File: src/rtl/uart_fizzbuzz_core.sv
`default_nettype none
// uart_fizzbuzz_core: byte-stream FizzBuzz term generator driven by UART commands 'r', 'n', 'c'.
// Define FB_WORDS_EN to emit Fizz/Buzz/FizzBuzz words; otherwise every term is the plain number.
module uart_fizzbuzz_core #(
  parameter int NUM_DIGITS = 3,
  parameter int CNT_MAX    = 100,
  parameter int FIZZ_DIV   = 3,
  parameter int BUZZ_DIV   = 5
) (
  input  logic       clk,
  input  logic       rst,
  input  logic [7:0] i_rx_data,
  input  logic       i_rx_valid,
  input  logic       i_tx_busy,
  output logic [7:0] o_tx_data,
  output logic       o_tx_valid,
  output logic       o_busy
);
  localparam int CW = 4 * NUM_DIGITS;

  function automatic logic [CW-1:0] bcd_of(input int v);
    int t;
    t = v;
    bcd_of = '0;
    for (int k = 0; k < NUM_DIGITS; k++) begin
      bcd_of[4*k +: 4] = 4'(t % 10);
      t = t / 10;
    end
  endfunction

  localparam logic [CW-1:0] MAX_BCD = bcd_of(CNT_MAX);

  if (FIZZ_DIV < 2 || BUZZ_DIV < 2 || CNT_MAX >= 10 ** NUM_DIGITS) begin : g_param_check
    $error("uart_fizzbuzz_core: illegal parameter combination");
  end

  typedef enum logic [2:0] {IDLE, SEL, SEND, GUARD, NEXT, ADV} state_t;
  typedef enum logic [1:0] {K_NUM, K_FIZZ, K_BUZZ, K_FB} kind_t;

  state_t        state;
  kind_t         kind;
  kind_t         kind_sel;
  logic [CW-1:0] count;
  logic [CW-1:0] count_inc;
  logic          inc_carry;
  logic [7:0]    len;
  logic [7:0]    idx;
  logic [7:0]    msd_len;
  logic [7:0]    dsel;
  logic [3:0]    digit;
  logic [7:0]    char_out;
  logic          buzz_half;
  logic          run;
  logic          stop;

`ifdef FB_WORDS_EN
  localparam int FW = $clog2(FIZZ_DIV);
  localparam int BW = $clog2(BUZZ_DIV);
  logic [FW-1:0] fmod;
  logic [BW-1:0] bmod;

  always_comb begin
    kind_sel = K_NUM;
    if (fmod == '0 && bmod == '0) kind_sel = K_FB;
    else if (fmod == '0)          kind_sel = K_FIZZ;
    else if (bmod == '0)          kind_sel = K_BUZZ;
  end
`else
  always_comb kind_sel = K_NUM;
`endif

  // BCD ripple increment; CNT_MAX folds back to zero.
  always_comb begin
    count_inc = count;
    inc_carry = 1'b1;
    for (int k = 0; k < NUM_DIGITS; k++) begin
      if (inc_carry) begin
        if (count[4*k +: 4] == 4'd9) begin
          count_inc[4*k +: 4] = 4'd0;
        end else begin
          count_inc[4*k +: 4] = count[4*k +: 4] + 4'd1;
          inc_carry = 1'b0;
        end
      end
    end
    if (count == MAX_BCD) count_inc = '0;
  end

  // Number of digits from the most-significant nonzero one; zero still shows one digit.
  always_comb begin
    msd_len = 8'd1;
    for (int k = 1; k < NUM_DIGITS; k++) begin
      if (count[4*k +: 4] != 4'd0) msd_len = 8'(k + 1);
    end
  end

  always_comb begin
    dsel  = len - idx - 8'd1;
    digit = 4'd0;
    for (int k = 0; k < NUM_DIGITS; k++) begin
      if (8'(k) == dsel) digit = count[4*k +: 4];
    end
    buzz_half = (kind == K_BUZZ) || (kind == K_FB && idx[2]);
    if (idx == len)          char_out = 8'h0D;
    else if (idx > len)      char_out = 8'h0A;
    else if (kind == K_NUM)  char_out = {4'h3, digit};
    else begin
      case (idx[1:0])
        2'd0:    char_out = buzz_half ? "B" : "F";
        2'd1:    char_out = buzz_half ? "u" : "i";
        default: char_out = "z";
      endcase
    end
  end

  always_ff @(posedge clk) begin
    if (rst) begin
      state      <= IDLE;
      kind       <= K_NUM;
      count      <= '0;
      len        <= 8'd1;
      idx        <= 8'd0;
      run        <= 1'b0;
      stop       <= 1'b0;
      o_tx_data  <= 8'd0;
      o_tx_valid <= 1'b0;
      o_busy     <= 1'b0;
`ifdef FB_WORDS_EN
      fmod       <= '0;
      bmod       <= '0;
`endif
    end else begin
      o_tx_valid <= 1'b0;
      // Any byte arriving during a continuous run ends it after the current term.
      if (run && state != IDLE && i_rx_valid) stop <= 1'b1;
      case (state)
        IDLE: begin
          if (i_rx_valid) begin
            case (i_rx_data)
              "r": begin
                count  <= '0;
`ifdef FB_WORDS_EN
                fmod   <= '0;
                bmod   <= '0;
`endif
                o_busy <= 1'b1;
                state  <= SEL;
              end
              "n": begin
                o_busy <= 1'b1;
                state  <= SEL;
              end
              "c": begin
                run    <= 1'b1;
                o_busy <= 1'b1;
                state  <= SEL;
              end
              default: ;
            endcase
          end
        end
        SEL: begin
          kind  <= kind_sel;
          len   <= (kind_sel == K_NUM) ? msd_len : (kind_sel == K_FB) ? 8'd8 : 8'd4;
          idx   <= 8'd0;
          state <= SEND;
        end
        SEND: begin
          if (!i_tx_busy) begin
            o_tx_data  <= char_out;
            o_tx_valid <= 1'b1;
            state      <= GUARD;
          end
        end
        GUARD: state <= NEXT;
        NEXT: begin
          if (idx > len) begin
            state <= ADV;
          end else begin
            idx   <= idx + 8'd1;
            state <= SEND;
          end
        end
        ADV: begin
          count <= count_inc;
`ifdef FB_WORDS_EN
          if (count == MAX_BCD) begin
            fmod <= '0;
            bmod <= '0;
          end else begin
            fmod <= (fmod == FW'(FIZZ_DIV - 1)) ? '0 : fmod + 1'b1;
            bmod <= (bmod == BW'(BUZZ_DIV - 1)) ? '0 : bmod + 1'b1;
          end
`endif
          if (run && !stop && !i_rx_valid && count != MAX_BCD) begin
            state <= SEL;
          end else begin
            run    <= 1'b0;
            stop   <= 1'b0;
            o_busy <= 1'b0;
            state  <= IDLE;
          end
        end
        default: state <= IDLE;
      endcase
    end
  end
endmodule
`default_nettype wire

File: config.mk
export PLATFORM = ihp-sg13g2
export DESIGN_NAME = uart_fizzbuzz_core
export DESIGN_NICKNAME = d
export VERILOG_FILES = /design/src/rtl/uart_fizzbuzz_core.sv
export SDC_FILE = /design/constraint.sdc
export NUM_CORES = 1
export LEC_CHECK = 0
export ABC_AREA = 1
export BUFFER_PORTS_ARGS = -buffer_cell sg13g2_buf_1
export CAP_MARGIN = 20
export CORE_AREA = 18 18 106 143
export DETAILED_ROUTE_END_ITERATION = 7
export DIE_AREA = 0 0 124 161
export GPL_ROUTABILITY_DRIVEN = 0
export PLACE_DENSITY = 0.56
export SETUP_SLACK_MARGIN = 0.5
export SYNTH_ARGS = -nofsm -noshare
export SYNTH_HDL_FRONTEND = slang
export SYNTH_SLANG_ARGS = --single-unit
File: constraint.sdc
create_clock -name clk -period 1.8 [get_ports clk]
set_input_delay 0.36 -clock clk [delete_from_list [all_inputs] [get_ports clk]]
set_output_delay 0.36 -clock clk [all_outputs]
set_load 0.05 [all_outputs]
==> key figures <==
Layout
  – Nets: 374
  – Finished Layout Cells: 366
  – Layout area overhead: 23.1%
  – Fill cells: 684
  – Post-route cell area: 0.00450 mm^2
  – Share of post-route cells with drive strength above 1: 18.3%
  – ANT cells: 0

Global routing
  – Pin count of the biggest net entering global routing: 9
  – First-pass GRT wire length: 10600 um
  – Total track usage: 4.84%
  – GRT overflow: 0
  – Vias in the first global route: 1840
  – Antenna violations before repair: 0

Clocking
  – Clock transition at path regs: 0.04 ns
  – Cts hold-fix bufs: 0
  – TritonCTS clock tree: built
  – H-tree Lvls: 3
  – CTS max path bufs: 2
  – CTS root buf: buf_4
  – Num CTS Buffers: 9
  – # clock sinks: 34
  – Worst-skew pair later-pin latency: 0.23 ns

STA
  – RSZ-0062 raised after global routing: true
  – Worst clock skew: 0.00672 ns
  – Final setup viols: 0
  – Fin Setup TNS: 0 ns
  – Fmax: 0.784 GHz
  – Slew @ Worst Pin: 0.232 ns
  – Final min period: 1.28 ns
  – Max-fanout violation count: 0
  – Fin. Hold Viols: 0
  – Final Cycle Share: 70.9%
  – Max-slew violations: 0
  – Worst slew margin: 90.7%

Yosys
  – Seq cells post-synth: 34
  – Synth Area per Inst: 13.3 um^2
  – Synth Warn #: 1
  – Mapped cell area: 0.00365 mm^2
  – Primary FF master, synth: dfrbpq_1
  – Seq/Total Area, Yosys: 45.6%
  – Synth cell types: 29
  – Syn Inst Count: 274

Status
  – Status: finished clean

Die
  – Core footprint: 0.0106 mm^2
  – N_taps: 0
  – Total die area: 0.0200 mm^2
  – Site Rows: 32
  – Die height: 161 um
  – IO Pins: 22
  – Die width: 124 um
  – Initial Utilization: 34.6%

Pwr
  – PD cells: 325 mW/mm^2
  – Final total power: 1.46 mW
  – Max IR drop VDD: 2.11 mV
  – Leakage: 388 nW

Place
  – IO Port Bufs: 19
  – Hpwl dp: 5130 um
  – Placed insts: 327
  – Dpl cell area: 0.00404 mm^2

Detailed routing
  – Per-cell routed wire length: 18.6 um
  – DRT iter0 DRCs: 105
  – Via-to-Cell Ratio: 5.23
  – First-pass DRT Iterations: 4
  – Routed Antenna Nets: 0
  – Total wire length: 6790 um
  – Vias post-DR: 1915
  – DRC: 0

Critical path
  – Max FO, Critical Path: 7
  – Crit. End Element: register
  – Type of origin of the critical path: primary input
  – WS Path Type: in2reg
  – Worst Path Required: 1.90 ns
  – Crit path DAT: 1.38 ns

Run
  – MaxCap Viol Count: 0

Worst hold path
  – HP Class: reg2reg
==> report_power, final <==
part / internal, mW / switching (mW)
logic: 0.0139 / 0.0382
registers: 1.02 / 0.00112
clock network: 0.193 / 0.192
==> synthesized netlist by cell type, types with 2 or more instances <==
library cell / instances / share of area (%)
dfrbpq_1: 34 / 46
a21oi_1: 20 / 5.0
nand3b_1: 2 / 0.70
o21ai_1: 15 / 3.7
nor2_1: 41 / 8.1
and2_1: 2 / 0.50
nor2_2: 3 / 0.89
inv_2: 4 / 0.79
nand2b_1: 2 / 0.50
nand2_1: 42 / 8.3
nand3_1: 18 / 4.5
nor3_2: 4 / 1.8
nor4_1: 4 / 1.2
buf_1: 5 / 0.99
xor2_1: 2 / 0.79
nor2b_1: 6 / 1.5
xnor2_1: 2 / 0.79
and3_1: 5 / 1.7
inv_1: 36 / 5.4
nor3_1: 16 / 4.0
nand2_2: 3 / 0.89
==> final timing paths <==
kind                            slack [ns]                     to  depth (start not counted)                  start
worst max-delay path                  0.52  count[8]$_SDFFE_PP0P_                         13           i_rx_data[7]
worst min-delay path                  0.29        stop$_SDFF_PP0_                          2        stop$_SDFF_PP0_
worst max register to register        0.54  count[8]$_SDFFE_PP0P_                         12  count[5]$_SDFFE_PP0P_
worst min register to register        0.29        stop$_SDFF_PP0_                          2        stop$_SDFF_PP0_
==> cells in the final DEF, fill, tap and decap left out, types with 5 or more instances in the layout <==
cell / synthesis / layout
buf_1: 5 / 46
nor3_2: 4 / 5
buf_4: 0 / 9
nor2_2: 3 / 10
dfrbpq_1: 34 / 20
nor3_1: 16 / 15
and3_1: 5 / 5
nor2_1: 41 / 34
a21oi_1: 20 / 19
nand3_1: 18 / 18
nand2_2: 3 / 13
dfrbpq_2: 0 / 14
o21ai_1: 15 / 15
nand2_1: 42 / 32
inv_1: 36 / 39
tiehi: 1 / 34
inv_2: 4 / 7
==> critical path: stages <==
cell and delay, ns:
buf_1 0.06, inv_2 0.02, nand3_1 0.07, nand2b_2 0.13
nor3_2 0.10, nor2_2 0.05, nor2_2 0.09, nand2_2 0.10
inv_4 0.04, nand2_2 0.10, buf_1 0.10, o21ai_1 0.09
a21oi_1 0.05
==> through the flow <==
stage | setup slack (ns) | util (%) | hold WS (ns)
after floorplan | 0.523 | - | 0.265
after global placement | 0.356 | 38.2 | 0.285
after detailed placement | 0.325 | 38.2 | 0.285
after CTS | 0.501 | 40.0 | 0.297
after global routing | 0.432 | 42.6 | 0.317
final | 0.524 | 42.6 | 0.293
==> what timing repair did <==
| action | 4_1_cts | 5_1_grt |
|---|---|---|
| pin swaps | 0 | 11 |
| gates resized for setup | 2 | 38 |
| endpoints found under the setup margin | 10 | 24 |
| endpoints found under the hold margin | 0 | 0 |
| setup buffers | 2 | 22 |
==> sequential cells by signal, summed over array words and instances (netlist names) <==
signal / cells
count: 12
idx: 8
o_tx_data: 5
state: 3
len: 2
o_busy: 1
o_tx_valid: 1
run: 1
stop: 1
==> cells by family after synthesis <==
logic type / after synthesis / share of synthesized area, %
compound gates: 37 / 9.44
other cells: 2 / 0.397
simple gates: 151 / 35.5
xor+xnor: 4 / 1.59
flops: 34 / 45.6
buf+inv: 46 / 7.45
==> area by class of cell <==
type	count	area [um^2]	area share [%]
clock buffers	9	131	2.90
clock inverters	6	32.7	0.726
inverters	41	241	5.37
multi-input cells	192	1790	39.8
flip-flops and latches	34	1690	37.6
tie cells	36	261	5.81
repair buffers	48	352	7.83
==> metal layers <==
metal / vias to the layer above / GRT usage (%) / share of wire, % / wire (um)
Metal1: 1055 / - / - / -
Metal2: 824 / 13.8 / 61 / 4150
Metal3: 34 / 6.48 / 36 / 2470
Metal4: 2 / 0 / 2.3 / 154
Metal5: - / 0 / 0.31 / 21
Power figures use the tool's default switching activity.
